--- config.mk ---
export PLATFORM = asap7
export DESIGN_NAME = waveform_sequencer_flat
export DESIGN_NICKNAME = d
export VERILOG_FILES = /design/src/rtl/waveform_sequencer_if.sv /design/src/rtl/waveform_sequencer.sv /design/src/flat_wrapper.sv
export SDC_FILE = /design/constraint.sdc
export NUM_CORES = 1
export LEC_CHECK = 0
export ABC_CLOCK_PERIOD_IN_PS = 388
export BUFFER_PORTS_ARGS = -buffer_cell BUFx4_ASAP7_75t_R
export CELL_PAD_IN_SITES_DETAIL_PLACEMENT = 0
export CELL_PAD_IN_SITES_GLOBAL_PLACEMENT = 1
export CORE_ASPECT_RATIO = 0.8
export CORE_MARGIN = 3
export CORE_UTILIZATION = 40
export CORNER = TC
export CTS_BUF_LIST = BUFx16f_ASAP7_75t_R
export CTS_CLUSTER_DIAMETER = 30
export DETAILED_ROUTE_END_ITERATION = 12
export GPL_TIMING_DRIVEN = 0
export MAX_ROUTING_LAYER = M5
export PLACE_DENSITY = 0.71
export REMOVE_ABC_BUFFERS = 1
export SETUP_SLACK_MARGIN = 15.0
export SLEW_MARGIN = 20
export SYNTH_ARGS = -nofsm -noshare
export SYNTH_HDL_FRONTEND = slang
export SYNTH_SLANG_ARGS = --single-unit
--- constraint.sdc ---
# times in ps, capacitances in fF
create_clock -name clk -period 388 [get_ports clk]
set_input_delay 58.2 -clock clk [delete_from_list [all_inputs] [get_ports clk]]
set_output_delay 58.2 -clock clk [all_outputs]
set_load 5 [all_outputs]
--- src/rtl/waveform_sequencer_if.sv ---
// Host/generator-side signal bundle for the waveform playlist sequencer.
// The master drives the table and control inputs; the slave is the sequencer itself.
interface waveform_sequencer_if #(
    parameter int DEPTH   = 8,
    parameter int DWELL_W = 8
);
    localparam int IW = $clog2(DEPTH);

    logic               wr_en;
    logic [IW-1:0]      wr_addr;
    logic [2:0]         wr_func;
    logic [DWELL_W-1:0] wr_dwell;
    logic [IW:0]        num_entries;
    logic               loop;
    logic               start;
    logic               stop;
    logic               period_tick;
    logic [2:0]         func;
    logic               wave_en;
    logic [IW-1:0]      cur_idx;
    logic               busy;
    logic               done;

    modport master (
        output wr_en, wr_addr, wr_func, wr_dwell, num_entries, loop, start, stop, period_tick,
        input  func, wave_en, cur_idx, busy, done
    );

    modport slave (
        input  wr_en, wr_addr, wr_func, wr_dwell, num_entries, loop, start, stop, period_tick,
        output func, wave_en, cur_idx, busy, done
    );
endinterface

--- src/rtl/waveform_sequencer.sv ---
// Playlist controller: steps through a (func, dwell) table and switches the generator's
// func select only on period boundaries. One-shot or looped playback, graceful stop.
//
// state    | meaning
// IDLE     | silent (func=111), table writable, waiting for start
// RUN      | playing cur_idx, counting period ticks down to entry expiry
// STOPPING | stop seen; current entry plays out until the next period tick
// DONE     | one-cycle done pulse after one-shot completion, then IDLE
module waveform_sequencer #(
    parameter int DEPTH   = 8,
    parameter int DWELL_W = 8
) (
    input  logic                  clk,
    input  logic                  rst,
    waveform_sequencer_if.slave   bus
);
    localparam int IW = $clog2(DEPTH);
    localparam logic [IW:0]        DEPTH_N   = (IW + 1)'(DEPTH);
    localparam logic [IW:0]        N_ONE     = (IW + 1)'(1);
    localparam logic [IW-1:0]      IDX_ONE   = IW'(1);
    localparam logic [DWELL_W-1:0] DWELL_ONE = DWELL_W'(1);
    localparam logic [2:0]         SILENT    = 3'b111;

    typedef enum logic [1:0] {IDLE, RUN, STOPPING, DONE} state_t;

    state_t             state, state_next;
    logic [2:0]         func_q, func_next;
    logic [IW-1:0]      idx_q, idx_next;
    logic [DWELL_W-1:0] dwell_cnt, dwell_next;
    logic [IW:0]        n_q, n_next;
    logic               loop_q, loop_next;
    logic               load;
    logic [IW-1:0]      load_idx;
    logic [IW:0]        last_idx;

    logic [2:0]         func_mem  [DEPTH];
    logic [DWELL_W-1:0] dwell_mem [DEPTH];

    // Table has no reset; writes are locked out while playing.
    always_ff @(posedge clk) begin
        if (bus.wr_en && (state == IDLE || state == DONE)) begin
            func_mem[bus.wr_addr]  <= bus.wr_func;
            dwell_mem[bus.wr_addr] <= bus.wr_dwell;
        end
    end

    always_ff @(posedge clk or negedge rst) begin
        if (!rst) begin
            state     <= IDLE;
            func_q    <= SILENT;
            idx_q     <= '0;
            dwell_cnt <= '0;
            n_q       <= '0;
            loop_q    <= 1'b0;
        end else begin
            state     <= state_next;
            func_q    <= func_next;
            idx_q     <= idx_next;
            dwell_cnt <= dwell_next;
            n_q       <= n_next;
            loop_q    <= loop_next;
        end
    end

    assign last_idx = n_q - N_ONE;

    always_comb begin
        state_next = state;
        func_next  = func_q;
        idx_next   = idx_q;
        dwell_next = dwell_cnt;
        n_next     = n_q;
        loop_next  = loop_q;
        load       = 1'b0;
        load_idx   = '0;
        case (state)
            IDLE: begin
                func_next = SILENT;
                if (bus.start) begin
                    n_next    = (bus.num_entries > DEPTH_N) ? DEPTH_N : bus.num_entries;
                    loop_next = bus.loop;
                    if (bus.num_entries == '0) begin
                        state_next = DONE;
                    end else begin
                        state_next = RUN;
                        load       = 1'b1;
                    end
                end
            end
            RUN: begin
                if (bus.period_tick) begin
                    // A coincident stop beats entry expiry, so no done pulse.
                    if (bus.stop) begin
                        state_next = IDLE;
                        func_next  = SILENT;
                    end else if (dwell_cnt == DWELL_ONE) begin
                        if ({1'b0, idx_q} != last_idx) begin
                            load     = 1'b1;
                            load_idx = idx_q + IDX_ONE;
                        end else if (loop_q) begin
                            load = 1'b1;
                        end else begin
                            state_next = DONE;
                            func_next  = SILENT;
                        end
                    end else begin
                        dwell_next = dwell_cnt - DWELL_ONE;
                    end
                end else if (bus.stop) begin
                    state_next = STOPPING;
                end
            end
            STOPPING: begin
                if (bus.period_tick) begin
                    state_next = IDLE;
                    func_next  = SILENT;
                end
            end
            DONE: begin
                state_next = IDLE;
                func_next  = SILENT;
            end
            default: state_next = IDLE;
        endcase
        if (load) begin
            idx_next   = load_idx;
            func_next  = func_mem[load_idx];
            dwell_next = dwell_mem[load_idx];
        end
    end

    always_comb begin
        bus.func    = func_q;
        bus.cur_idx = idx_q;
        bus.wave_en = (state == RUN) || (state == STOPPING);
        bus.busy    = (state == RUN) || (state == STOPPING);
        bus.done    = (state == DONE);
    end
endmodule

--- src/flat_wrapper.sv ---
// flat-port wrapper written by rule: the top's interface ports become plain ports
module waveform_sequencer_flat 
#(
    parameter int DEPTH   = 8,
    parameter int DWELL_W = 8
)
  (clk, rst, bus_wr_en, bus_wr_addr, bus_wr_func, bus_wr_dwell, bus_num_entries, bus_loop, bus_start, bus_stop, bus_period_tick, bus_func, bus_wave_en, bus_cur_idx, bus_busy, bus_done);
  waveform_sequencer_if #(.DEPTH(DEPTH), .DWELL_W(DWELL_W)) bus_i ();
  input  logic clk;
  input  logic rst;
  input wire logic [$bits(bus_i.wr_en)-1:0] bus_wr_en;
  input wire logic [$bits(bus_i.wr_addr)-1:0] bus_wr_addr;
  input wire logic [$bits(bus_i.wr_func)-1:0] bus_wr_func;
  input wire logic [$bits(bus_i.wr_dwell)-1:0] bus_wr_dwell;
  input wire logic [$bits(bus_i.num_entries)-1:0] bus_num_entries;
  input wire logic [$bits(bus_i.loop)-1:0] bus_loop;
  input wire logic [$bits(bus_i.start)-1:0] bus_start;
  input wire logic [$bits(bus_i.stop)-1:0] bus_stop;
  input wire logic [$bits(bus_i.period_tick)-1:0] bus_period_tick;
  output wire logic [$bits(bus_i.func)-1:0] bus_func;
  output wire logic [$bits(bus_i.wave_en)-1:0] bus_wave_en;
  output wire logic [$bits(bus_i.cur_idx)-1:0] bus_cur_idx;
  output wire logic [$bits(bus_i.busy)-1:0] bus_busy;
  output wire logic [$bits(bus_i.done)-1:0] bus_done;
  assign bus_i.wr_en = bus_wr_en;
  assign bus_i.wr_addr = bus_wr_addr;
  assign bus_i.wr_func = bus_wr_func;
  assign bus_i.wr_dwell = bus_wr_dwell;
  assign bus_i.num_entries = bus_num_entries;
  assign bus_i.loop = bus_loop;
  assign bus_i.start = bus_start;
  assign bus_i.stop = bus_stop;
  assign bus_i.period_tick = bus_period_tick;
  assign bus_func = bus_i.func;
  assign bus_wave_en = bus_i.wave_en;
  assign bus_cur_idx = bus_i.cur_idx;
  assign bus_busy = bus_i.busy;
  assign bus_done = bus_i.done;
  waveform_sequencer #(.DEPTH(DEPTH), .DWELL_W(DWELL_W)) u_core (.clk(clk), .rst(rst), .bus(bus_i));
endmodule
--- asap7_excerpts/config.mk ---
# Some lines of asap7/config.mk
# A value set with ?= is a default, which the design's own settings replace.
export DONT_USE_CELLS          = *x1p*_ASAP7* *xp*_ASAP7*
export DONT_USE_CELLS          += SDF* ICG*
export PLACE_DENSITY ?= 0.60
export MIN_ROUTING_LAYER       ?= M2
export MIN_CLK_ROUTING_LAYER   ?= M4
export MAX_ROUTING_LAYER       ?= M7
--- asap7_excerpts/tech.lef ---
# Some lines of asap7/lef/asap7_tech_1x_201209.lef
LAYER M1
  TYPE ROUTING ;
  DIRECTION VERTICAL ;
  PITCH 0.036 ;
  WIDTH 0.018 ;
END M1
LAYER M2
  TYPE ROUTING ;
  DIRECTION HORIZONTAL ;
  WIDTH 0.018 ;
  PITCH 0.045 0.036 ;
END M2
LAYER M3
  TYPE ROUTING ;
  DIRECTION VERTICAL ;
  PITCH 0.036 ;
  WIDTH 0.018 ;
END M3
LAYER M4
  TYPE ROUTING ;
  DIRECTION HORIZONTAL ;
  PITCH 0.048 ;
  WIDTH 0.024 ;
END M4
LAYER M5
  TYPE ROUTING ;
  DIRECTION VERTICAL ;
  PITCH 0.048 ;
  WIDTH 0.024 ;
END M5
LAYER M6
  TYPE ROUTING ;
  DIRECTION HORIZONTAL ;
  PITCH 0.064 ;
  WIDTH 0.032 ;
END M6
LAYER M7
  TYPE ROUTING ;
  DIRECTION VERTICAL ;
  PITCH 0.064 ;
  WIDTH 0.032 ;
  TYPE ROUTING ;
  DIRECTION VERTICAL ;
END M7
# Some lines of asap7/lef/asap7sc7p5t_28_R_1x_220121a.lef
SITE asap7sc7p5t
  CLASS CORE ;
  SIZE 0.054 BY 0.270 ;
END asap7sc7p5t
--- asap7_excerpts/setRC.tcl ---
# Some lines of asap7/setRC.tcl
# kohm/um and fF/um, for estimates until the routed wires are extracted.
set_layer_rc -layer M2 -resistance 4.62311E-02 -capacitance 1.84542E-01
set_layer_rc -layer M3 -resistance 3.63251E-02 -capacitance 1.53955E-01
set_layer_rc -layer M4 -resistance 2.03083E-02 -capacitance 1.89434E-01
set_layer_rc -layer M5 -resistance 1.93005E-02 -capacitance 1.71593E-01
set_layer_rc -layer M6 -resistance 1.18619E-02 -capacitance 1.76146E-01
set_layer_rc -layer M7 -resistance 1.25311E-02 -capacitance 1.47030E-01
set_wire_rc -signal -resistance 3.23151E-02 -capacitance 1.73323E-01
set_wire_rc -clock -resistance 5.13971E-02 -capacitance 1.44549E-01
--- asap7_excerpts/cells.lib ---
/* Excerpt of the cell library that the flow read, with its values unchanged. It holds, for a
   selection of cell families, the type with the most instances after synthesis of run 1. Some cells
   of the worst setup path after synthesis of run 1 are included. Delay tables are given for some
   arcs of that path, cut to the rows and columns near its slews and loads. All files have the units
   and conditions of the first. Other cells, attributes and tables are omitted. */
/* asap7/lib/NLDM/asap7sc7p5t_INVBUF_RVT_TT_nldm_220122.lib.gz */
library (asap7sc7p5t_INVBUF_RVT_TT_nldm_211120) {
  delay_model : table_lookup;
  capacitive_load_unit (1,ff);
  leakage_power_unit : "1pW";
  time_unit : "1ps";
  voltage_unit : "1V";
  nom_temperature : 25;
  nom_voltage : 0.7;
  operating_conditions (PVT_0P7V_25C) {
    process : 1;
    temperature : 25;
    voltage : 0.7;
  }
  lu_table_template (delay_template_7x7_x1) {
    variable_1 : input_net_transition;
    variable_2 : total_output_net_capacitance;
  }
  cell (INVx2_ASAP7_75t_R) {
    area : 0.05832;
    pin (Y) {
      direction : output;
      function : "!A";
      max_capacitance : 92.16;
      timing () {
        related_pin : "A";
        timing_sense : negative_unate;
        timing_type : combinational;
        cell_rise (delay_template_7x7_x1) {
          index_1 ("40, 80");
          index_2 ("5.76, 11.52, 23.04");
          values ( \
            "27.8112, 39.6002, 62.1793", \
            "38.1003, 53.869, 77.4781" \
          );
        }
      }
    }
    pin (A) {
      direction : input;
      capacitance : 1.19281;
    }
  }
}
/* asap7/lib/NLDM/asap7sc7p5t_OA_RVT_TT_nldm_211120.lib.gz */
library (asap7sc7p5t_OA_RVT_TT_nldm_211120) {
  cell (OA21x2_ASAP7_75t_R) {
    area : 0.10206;
    leakage_power () {
      value : 177.822;
    }
    pin (Y) {
      direction : output;
      function : "(A1 * B) + (A2 * B)";
      max_capacitance : 92.16;
    }
    pin (A1) {
      direction : input;
      capacitance : 0.554684;
    }
    pin (A2) {
      direction : input;
      capacitance : 0.584891;
    }
    pin (B) {
      direction : input;
      capacitance : 0.572654;
    }
  }
}
/* asap7/lib/NLDM/asap7sc7p5t_SEQ_RVT_TT_nldm_220123.lib */
library (asap7sc7p5t_SEQ_RVT_TT_nldm_220123) {
  lu_table_template (delay_template_7x7) {
    variable_1 : input_net_transition;
    variable_2 : total_output_net_capacitance;
  }
  cell (DFFASRHQNx1_ASAP7_75t_R) {
    area : 0.37908;
    pin (QN) {
      direction : output;
      function : "IQN";
      max_capacitance : 46.08;
      timing () {
        related_pin : "CLK";
        timing_sense : non_unate;
        timing_type : rising_edge;
        cell_fall (delay_template_7x7) {
          index_1 ("5, 10");
          index_2 ("2.88, 5.76, 11.52");
          values ( \
            "67.2161, 80.6453, 102.26", \
            "68.9454, 82.3745, 103.994" \
          );
        }
      }
    }
    pin (CLK) {
      direction : input;
      capacitance : 0.462899;
    }
    pin (D) {
      direction : input;
      capacitance : 0.561679;
    }
    pin (RESETN) {
      direction : input;
      capacitance : 0.73979;
    }
    pin (SETN) {
      direction : input;
      capacitance : 1.07945;
    }
    ff (IQN,IQNN) {
      clear : "!SETN";
      clocked_on : "CLK";
      next_state : "!D";
      preset : "!RESETN";
    }
  }
  cell (DFFHQNx1_ASAP7_75t_R) {
    area : 0.2916;
    leakage_power () {
      value : 229.737;
    }
    pin (QN) {
      direction : output;
      function : "IQN";
      max_capacitance : 46.08;
    }
    pin (CLK) {
      direction : input;
      capacitance : 0.474736;
    }
    pin (D) {
      direction : input;
      capacitance : 0.558822;
    }
    ff (IQN,IQNN) {
      clocked_on : "CLK";
      next_state : "!D";
    }
  }
}
/* asap7/lib/NLDM/asap7sc7p5t_SIMPLE_RVT_TT_nldm_211120.lib.gz */
library (asap7sc7p5t_SIMPLE_RVT_TT_nldm_211120) {
  lu_table_template (delay_template_7x7_x1) {
    variable_1 : input_net_transition;
    variable_2 : total_output_net_capacitance;
  }
  cell (AND5x2_ASAP7_75t_R) {
    area : 0.2916;
    pin (Y) {
      direction : output;
      function : "(A * B * C * D * E)";
      max_capacitance : 368.64;
      timing () {
        related_pin : "B";
        timing_sense : positive_unate;
        timing_type : combinational;
        cell_rise (delay_template_7x7_x1) {
          index_1 ("40, 80");
          index_2 ("5.76, 11.52");
          values ( \
            "53.0613, 66.2422", \
            "60.2541, 73.6135" \
          );
        }
      }
    }
    pin (A) {
      direction : input;
      capacitance : 0.997415;
    }
    pin (B) {
      direction : input;
      capacitance : 0.948971;
    }
    pin (C) {
      direction : input;
      capacitance : 0.977818;
    }
    pin (D) {
      direction : input;
      capacitance : 0.947618;
    }
    pin (E) {
      direction : input;
      capacitance : 0.934934;
    }
  }
  cell (NAND2x1_ASAP7_75t_R) {
    area : 0.08748;
    leakage_power () {
      value : 91.2355;
    }
    pin (Y) {
      direction : output;
      function : "(!A) + (!B)";
      max_capacitance : 46.08;
    }
    pin (A) {
      direction : input;
      capacitance : 0.990183;
    }
    pin (B) {
      direction : input;
      capacitance : 0.990331;
    }
  }
  cell (OR3x1_ASAP7_75t_R) {
    area : 0.08748;
    pin (Y) {
      direction : output;
      function : "(A) + (B) + (C)";
      max_capacitance : 46.08;
      timing () {
        related_pin : "C";
        timing_sense : positive_unate;
        timing_type : combinational;
        cell_fall (delay_template_7x7_x1) {
          index_1 ("10, 20, 40");
          index_2 ("0.72, 1.44");
          values ( \
            "29.074, 32.6708", \
            "31.1625, 34.7543", \
            "34.8504, 38.4776" \
          );
        }
      }
    }
    pin (A) {
      direction : input;
      capacitance : 0.591509;
    }
    pin (B) {
      direction : input;
      capacitance : 0.553062;
    }
    pin (C) {
      direction : input;
      capacitance : 0.553348;
    }
  }
}
After elaboration in Yosys (flattened, before gate mapping)
Memories as Yosys holds them, arrays and structs flattened.
Index checks and enable logic that the tools add are counted.
- $add $sub $neg: 3
- $lt $le $gt $ge: 1
- equal/unequal tests: 18
- multiplexer cells: 39
- reduce and logical (&&, ||, !) cells: 12
- operator list (operator ; number):
    $mux 8 ; 5
    $mux 3 ; 12
    $mux 2 ; 9
    $mux 1 ; 9
    $ne 3x2->1 const B ; 3
    $ne 3x3->1 const B ; 3
    $pmux 3 s3 ; 1
    $eq 8x1->1 const B ; 1
    $pmux 2 s4 ; 1
    $sub 8x1->8 const B ; 1
    $reduce_and 6->1 ; 1
    $reduce_and 5->1 ; 1
    $eq 2x2->1 const B ; 2
    $gt 4x4->1 const B ; 1
    $logic_not 4->1 ; 1
    $mux 4 ; 1
    $ne 2x1->1 const B ; 2
    $ne 2x2->1 const B ; 2
    $ne 3x4->1 ; 1
    $ne 4x2->1 const B ; 1
    $ne 4x3->1 const B ; 1
    $ne 4x4->1 const B ; 1
    $reduce_and 4->1 ; 1
    $reduce_bool 2->1 ; 2
    9 further kinds ; 10
- register bits: 21
- RAM bits: 88
- input port bits: 25
- output and inout bits: 9
- word-level logic and storage cells: 81
- memories: 2
- memory list (memory ; words ; width ; read ports ; clocked after memory_dff ; write ports ; line ; RTL):
    u_core.dwell_mem ; 8 ; 8 ; 1 ; 0 ; 1 ; waveform_sequencer.sv:37 ; logic [DWELL_W-1:0] dwell_mem [DEPTH];
    u_core.func_mem ; 8 ; 3 ; 1 ; 0 ; 1 ; waveform_sequencer.sv:36 ; logic [2:0] func_mem [DEPTH];

Longest topological paths before layout
Gate-level depths: netlist of run 1.
- depth in word-level cells: 9
- gate-level depth with buffers: 10
- mapped depth without buffers: 7

Least setup slack after synthesis of run 1
No wires, ideal clock.
- kind: flip-flop to flip-flop
- from: register u_core.idx_q[2], in the netlist u_core.bus.cur_idx[2]
- to: register u_core.dwell_cnt[1]
- setup time: 8.5 ps
- data arrival time: 344.6 ps
- data required time: 379.5 ps
- setup slack: 34.9 ps
- cell stages (with the launch flop): 9
- buffers on the path: 1
- period minus slack after synthesis: 353.1 ps
- path through: DFFASRHQNx1 > INVx2 > AND5x2 > AOI211x1 > BUFx2 > OA211x2 > OA211x2 > OR3x1 > AO222x2
- word-level cells in the longest chain between the ends: 8
- elaborated cells on any way between the ends: 19
- those cells by class: add/sub: 1; eq/ne: 3; mux: 11; reduce/logical: 3; memory: 1
- ends and longest elaborated chain (what ; line ; RTL):
    start, declared ; waveform_sequencer.sv:28 ; logic [IW-1:0] idx_q, idx_next;
    start signal, assigned ; waveform_sequencer.sv:58 ; idx_q <= idx_next;
    $add 3x1->3 or $ne 3x4->1 (tied branches) ; waveform_sequencer.sv:99, waveform_sequencer.sv:97 ;
    $mux 3 or $mux 1 (tied branches) ; waveform_sequencer.sv:97 ; if ({1'b0, idx_q} != last_idx) begin
    $mux 3 or $mux 1 (tied branches) ; waveform_sequencer.sv:96 ; end else if (dwell_cnt == DWELL_ONE) begin
    $mux 3 or $mux 1 (tied branches) ; waveform_sequencer.sv:93 ; if (bus.stop) begin
    $mux 3 or $mux 1 (tied branches) ; waveform_sequencer.sv:91 ; if (bus.period_tick) begin
    $mux 3 or $pmux 1 s2 (tied branches) ; waveform_sequencer.sv:76 ; case (state)
    $mem_v2 8x8, or another cell as far along ; -- ;
    $mux 8 or $reduce_and 4->1 (tied branches) ; -- ;
    end signal, assigned ; waveform_sequencer.sv:59 ; dwell_cnt <= dwell_next;
    end, declared ; waveform_sequencer.sv:29 ; logic [DWELL_W-1:0] dwell_cnt, dwell_next;
Several ways; a longest one is shown, not always the timed one.
A chain may end at the register's enable or synchronous reset.

Worst setup path after layout of run 1
- from: register u_core.dwell_cnt[5]
- to: register u_core.dwell_cnt[1]
- word-level cells in the longest chain between the ends: 7
- elaborated cells on any way between the ends: 16
- those cells by class: eq/ne: 3; mux: 9; reduce/logical: 3; memory: 1
- ends and longest elaborated chain (what ; line):
    $eq 8x1->1 * ; waveform_sequencer.sv:96
    $mux 3 or $mux 1 (tied branches) ; waveform_sequencer.sv:96
    $mux 3 or $mux 1 (tied branches) ; waveform_sequencer.sv:93
    $mux 3 or $mux 1 (tied branches) ; waveform_sequencer.sv:91
    $mux 3 or $pmux 1 s2 (tied branches) ; waveform_sequencer.sv:76
    $mem_v2 8x8, or another cell as far along ; --
    $mux 8 or $reduce_and 4->1 (tied branches) ; --
Every way passes the cells marked *; elsewhere a longest branch is shown, timed or not.

Use of the excerpt's cells after synthesis of run 1
- instances and area (cell type ; number ; area of all instances (µm²)):
    NAND2x1 ; 96 ; 8.398
    DFFHQNx1 ; 88 ; 25.661
    OA21x2 ; 74 ; 7.552
    DFFASRHQNx1 ; 21 ; 7.961
    OR3x1 ; 17 ; 1.487
    AND5x2 ; 1 ; 0.292
    INVx2 ; 1 ; 0.058
    types not in the excerpt (33) ; 321 ; 32.091
    total ; 619 ; 83.500

Slew, load and delay along the worst setup path after synthesis of run 1
No wires, ideal clock.
- kind: flip-flop to flip-flop
- clock arrival at the launching flip-flop: 0.0 ps
- arc by arc (cell type ; timing arc ; edge in and out ; slew at the input (ps) ; fanout ; load (fF) ; cell delay (ps) ; arrival at the output (ps)):
    DFFASRHQNx1 ; CLK to QN ; rise to fall ; 0.0 ; 4 ; 3.79 ; 69.7 ; 69.7
    INVx2 ; A to Y ; fall to rise ; 43.9 ; 4 ; 7.47 ; 32.4 ; 102.2
    AND5x2 ; B to Y ; rise to rise ; 41.0 ; 2 ; 1.82 ; 44.2 ; 146.4
    AOI211x1 ; C to Y ; rise to fall ; 19.0 ; 3 ; 1.64 ; 15.5 ; 161.9
    BUFx2 ; A to Y ; fall to fall ; 32.3 ; 10 ; 5.67 ; 36.0 ; 197.9
    OA211x2 ; A1 to Y ; fall to fall ; 23.7 ; 4 ; 2.85 ; 40.0 ; 237.9
    OA211x2 ; B to Y ; fall to fall ; 20.4 ; 1 ; 0.55 ; 37.8 ; 275.7
    OR3x1 ; C to Y ; fall to fall ; 12.5 ; 1 ; 0.54 ; 28.7 ; 304.5
    AO222x2 ; B1 to Y ; fall to fall ; 10.8 ; 1 ; 0.56 ; 40.1 ; 344.6
- data arrival time: 344.6 ps
- data required time: 379.5 ps
- setup slack: 34.9 ps

==> qor.yml, run 1 <==
status:
  status: "finished, final reports clean"
floorplanning:
  die_h_um: 18.9
  boundaryPins: 34
  start_util: 0.418
  core_um2: 200
  die_x_um: 22.2
  fp-row-count: 46
  die_area_um2: 419
sta:
  worst_pin_slew_ps: 133
  fin_crit_sh: 0.946
  finalMaxSlewViolations: 0
  fin_worst_skew_ps: 5.46
  min_period_ps: 367
  rsz0062_at_grt: "false"
  hold_viol: 0
  slew_headroom: 0.584
  fmax_ghz: 2.72
  setup_violations: 0
job:
  drv_cap: 0
setup_path:
  cp_slowest_cell: "OR4x2"
  arrival_ps: 408
  path_buf_inv: 1
  cp_max_fo: 9
  crit_chain: "BUFx3, NAND3x2, OR3x1, OR4x2, OA211x2, OA211x2, OR3x1, AO222x2"
  crit_path_end_kind: "flip-flop"
  timing_worst_setup_path_type: "reg2reg"
  required_ps: 429
  worst_path_largest_cell_delay_ps: 65
  cpLargestDelayFamily: "simple AND/OR/NAND/NOR gates"
  startpoint_type: "flip-flop"
clock_tree:
  cts.path.max_buffers: 2
  cts_htree_levels: 3
  cts_tree: "built"
  cts_hold_buf: 0
  clk_pin_slew_worst_paths_ps: 13
  cts.sinks: 109
  cts_made_buffers: 9
  clk_latency_ps: 51
  cts-root-buf: "BUFx16f"
pwr:
  static-leakage-power_nw: 81.5
  ir_worst_vdd_mv: 7.84
  pwr_density_cell_nw_per_um2: 18200
  total_power_w: 0.00173
place:
  place.detailed.instances: 725
  place_congestion: 0.597
  portBuffers: 33
  post-dp-hpwl_mm: 1.31
min_path:
  hp-class: "in2async"
logic_synthesis:
  ys_warn_count: 1
  synth_seq_cells: 109
  synth_cells: 619
  synth_top_area_cell: "DFFHQNx1"
  syn-cell-area_um2: 83.5
  synth_top_area_frac: 0.307
  synthFlopType: "DFFHQNx1"
  syn_avg_cell_area_um2: 0.135
  synth.distinct_cells: 40
  yosysSeqAreaShare: 0.403
  async_reset_ff_frac: 0.193
  synthTopCellsByArea: "DFFHQNx1 31%, NAND2x1 10%, DFFASRHQNx1 9.5%"
final_layout:
  nets: 708
  final_cell_count_no_fill: 779
  drive_above_1_share: 0.346
  antenna_cells: 0
  area_delta_synth_final_pct: 13.7
  fill_cells: 981
grt:
  gr-max-usage-layer: "M2"
  overflow: 0
  track_usage: 0.0733
  grtUsagem2: 0.139
  grt_max_degree: 26
  grt_use_m4: 0.0190
  grt_pass1_vias: 5354
  gr-usage-m3: 0.104
  grt_pass1_wl_mm: 3.02
routing:
  routed_wl_mm: 1.99
  drc: 0
  wl_per_cell_um: 2.56
  routed_via_density: 7.81
  final_antenna_net_count: 0
  drt_iter0_markers: 175
  first_pass_iters: 4
  vias: 6083
==> repair_timing <==
action,4_1_cts,5_1_grt
setup buffers,24,14
pin swaps,3,6
resized for setup,12,9
setup endpoints to repair,48,59
gates cloned,1,0
==> logic make-up after synthesis <==
logic type,Yosys count,synth area share
and+or+nand+nor,220,0.243
buffers and inverters,72,0.0557
other,1,0.000524
xor gates and xnor gates,13,0.0250
AOI/OAI and AO/OA,204,0.273
DFF,109,0.403
==> cells in the mapped netlist (all sizes together) (10+ instances only) <==
cell type,n
OA211,21
NOR2,29
NAND2,97
OR3,17
AOI211,11
OA21,74
INV,33
AND3,41
AO21,54
AOI21,10
DFFASRHQN,21
BUF,39
AND2,12
DFFHQN,88
==> cell usage in the layout, fill, tap and decap left out, drive strengths merged, types with 2 or more instances in the layout <==
cell,n
AOI211,12
OA211,21
INV,39
AND5,2
NAND2,97
BUF,80
AO21,54
AND2,12
DFFHQN,88
OR3,17
TIEHI,21
AND4,9
AND3,41
AOI21,10
NOR2,29
NAND3,3
OR4,7
AO32,6
AO221,9
OR2,2
OA21,74
AOI22,7
DFFASRHQN,21
AO211,3
XNOR2,9
OAI21,4
XOR2,4
==> area by class of cell <==
| class | instances | area (um2) | area share |
|---|---|---|---|
| multi-input combinational | 438 | 45.9 | 0.484 |
| sequential | 109 | 33.6 | 0.354 |
| timing repair buffer | 71 | 7.04 | 0.0742 |
| clock buffer | 9 | 2.89 | 0.0304 |
| tap | 92 | 2.68 | 0.0283 |
| inverter | 33 | 1.46 | 0.0154 |
| tie | 21 | 0.919 | 0.00968 |
| clock inverter | 6 | 0.408 | 0.00430 |
==> sequential cells by signal, indices dropped and copies added, names as in the netlist <==
register / flops
u_core.dwell_mem: 64
u_core.func_mem: 24
u_core.dwell_cnt: 8
u_core.n_q: 4
u_core.bus.cur_idx: 3
u_core.bus.func: 3
u_core.state: 2
u_core.loop_q: 1
==> where the power goes <==
part	switching [W]	leakage [nW]	internal [W]
clock	0.000128	5.01	0.000164
sequential	0.000129	23.7	0.000621
combinational	0.000313	52.8	0.000374
total	0.000570	81.5	0.00116
==> metal layers <==
layer	up-vias	routed length (um)
M5	0	51
M7	-	0
M4	35	180
M6	0	0
M3	324	898
M1	2282	-
M2	3442	860
==> path summary, 6_finish.rpt <==
path                                     start                   to  slack (ps)  cells past startpoint
setup reg to reg           u_core.dwell_cnt[5]  u_core.dwell_cnt[1]          21                      8
hold / removal                             rst        u_core.n_q[3]          21                      1
max in group asynchronous                  rst   u_core.bus.func[0]         331                      1
min in group clk                      bus_loop        u_core.loop_q          38                      2
hold reg to reg             u_core.bus.func[2]   u_core.bus.func[2]          58                      1
setup / recovery           u_core.dwell_cnt[5]  u_core.dwell_cnt[1]          21                      8
==> worst reg2reg max path: cells and delay by family (launching register included) <==
| kind | cells | stage delay, ps |
|---|---|---|
| AOI/OAI and AO/OA | 3 | 132 |
| DFF | 1 | 60 |
| and+or+nand+nor | 4 | 141 |
| buffers and inverters | 1 | 26 |
==> metrics by stage <==
step / cell area [um2] / hold WS, ps / setup TNS (ps) / utilization / setup slack (ps)
after floorplan: 81.2 / 31.5 / -7.21 / - / -7.21
after global placement: 87.2 / 57.8 / -1023 / 0.436 / -106
after detailed placement: 87.2 / 58.3 / -1117 / 0.436 / -113
after CTS: 93.5 / 19.4 / 0 / 0.468 / 8.53
after global routing: 94.9 / 19.9 / 0 / 0.475 / 15.7
final: 94.9 / 20.6 / 0 / 0.475 / 20.9
Note: power is estimated with default switching activity, not from simulation.
==> run 2: changes to the inputs <==
- CORE_UTILIZATION: 40 -> 50
- PLACE_DENSITY: 0.71 -> 0.84
==> qor.yml, run 2 (synthesis gave the netlist of run 1 again) <==
pwr:
  ir_worst_vdd_mv: 6.11
  static-leakage-power_nw: 82.6
  total_power_w: 0.00177
  pwr_density_cell_nw_per_um2: 18500
clock_tree:
  cts-root-buf: "BUFx16f"
  clk_pin_slew_worst_paths_ps: 14
  cts_made_buffers: 9
  cts.sinks: 109
  clk_latency_ps: 51
  cts_htree_levels: 3
  cts_tree: "built"
  cts_hold_buf: 0
  cts.path.max_buffers: 2
sta:
  min_period_ps: 372
  rsz0062_at_grt: "true"
  hold_viol: 0
  fin_worst_skew_ps: 4.90
  fmax_ghz: 2.69
  tns_ps: 0
  finalMaxSlewViolations: 0
  worst_pin_slew_ps: 131
  fin_crit_sh: 0.959
  slew_headroom: 0.591
  fin_ws_ps: 15.9
  setup_violations: 0
routing:
  drt-m2-wl_um: 798
  dr_wl_m4_um: 213
  top_layer: "M5"
  routed_wl_mm: 1.99
  vias: 6080
  final_antenna_net_count: 0
  drt_iter0_markers: 185
  drc: 0
  wl_m3_um: 935
  routed_via_density: 7.87
  first_pass_iters: 4
  wl_per_cell_um: 2.57
place:
  place.detailed.instances: 715
  portBuffers: 33
  place_ws_ps: -102
  post-dp-hpwl_mm: 1.26
  place_congestion: 0.618
  placed_area_um2: 86.9
setup_path:
  rrSetupSlack_ps: 16
  crit_top_cell: "OR3x1"
  ff2ff_path_depth: 7
  crit_path_end_kind: "flip-flop"
  r2r_end: "u_core.dwell_cnt[1]"
  timing_worst_setup_path_type: "reg2reg"
  path_buf_inv: 0
  required_ps: 433
  worst_path_largest_cell_delay_ps: 80
  cp_slowest_cell: "DFFASRHQNx1"
  reg2reg_from: "u_core.bus.cur_idx[1]"
  arrival_ps: 417
  cp_max_fo: 19
  crit_chain: "XOR2x2, OR3x1, AND2x4, OA21x2, AO32x1, OR3x1, AO222x2"
  cpLargestDelayFamily: "compound AO/OA/AOI/OAI gates"
  startpoint_type: "flip-flop"
floorplanning:
  die_h_um: 17.6
  fp-row-count: 41
  core_um2: 160
  start_util: 0.523
  die_x_um: 20.4
  die_area_um2: 359
  boundaryPins: 34
grt:
  grt_pass1_wl_mm: 2.92
  grt_pass1_vias: 5369
  grt_max_degree: 26
  overflow: 0
  track_usage: 0.0835
final_layout:
  top_register: "u_core.dwell_mem"
  antenna_cells: 0
  multi_input_area_um2: 46.3
  nets: 711
  final_cell_count_no_fill: 773
  seqCellArea_um2: 33.6
  layout_commonest_cell: "NAND2x1"
  area_delta_synth_final_pct: 15.0
  final_cell_mix: "95 x NAND2x1, 88 x DFFHQNx1, 74 x OA21x2"
  drive_above_1_share: 0.346
  largest_register_ffs: 64
  final_area_um2: 96.0
  fill_cells: 827
  reg_top3: "u_core.dwell_mem (64), u_core.func_mem (24), u_core.dwell_cnt (8)"
job:
  drv_cap: 0
status:
  status: "finished, final reports clean"
min_path:
  hp-class: "in2async"
[run 2: worst max-delay path by stage]
stage	startpoint	cells after the start	to
floorplan	u_core.n_q[0]	7	u_core.dwell_cnt[1]
CTS	u_core.dwell_cnt[1]	7	u_core.dwell_cnt[1]
detailed placement	u_core.n_q[0]	7	u_core.dwell_cnt[1]
finish	u_core.bus.cur_idx[1]	7	u_core.dwell_cnt[1]
global route	u_core.dwell_cnt[6]	7	u_core.dwell_cnt[1]
global placement	u_core.n_q[0]	7	u_core.dwell_cnt[1]
[run 2: worst register-to-register path: stages (launching register included)]
cell and delay, ps:
DFFASRHQNx1 80, XOR2x2 43, OR3x1 43, AND2x4 40, OA21x2 52, AO32x1 36
OR3x1 32, AO222x2 40
[run 2: power by group]
| part | switching (W) | leakage [nW] | internal (W) | total [W] |
|---|---|---|---|---|
| Sequential | 0.000130 | 23.7 | 0.000621 | 0.000751 |
| Combinational | 0.000317 | 53.0 | 0.000379 | 0.000696 |
| Clock | 0.000141 | 5.87 | 0.000187 | 0.000328 |
[run 2: cell type report]
class	instances	area share
repair buffers	71	0.0740
well taps	82	0.0249
clock buffers	10	0.0334
tie cells	21	0.00957
multi-input cells	441	0.482
flip-flops and latches	109	0.350
inverters	33	0.0152
clock inverters	6	0.0108
[run 2: through the flow]
step	utilization	hold slack [ps]
2_1_floorplan	-	31.5
3_3_place_gp	0.545	57.9
3_5_place_dp	0.545	59.0
4_1_cts	0.590	16.7
5_1_grt	0.601	17.7
6_report	0.601	17.5
[run 2: timing repair]
item | CTS | global route
resized for setup | 16 | 4
gates cloned | 1 | 3
pin swaps | 2 | 4
endpoints found under the setup margin | 69 | 17
setup buffers | 23 | 15
[run 2: routing by layer]
metal	global-route usage	vias to the layer above
M1	-	2294
M2	0.151	3366
M3	0.124	385
M4	0.0227	35
M5	0.0124	0
M6	-	0
M7	-	-
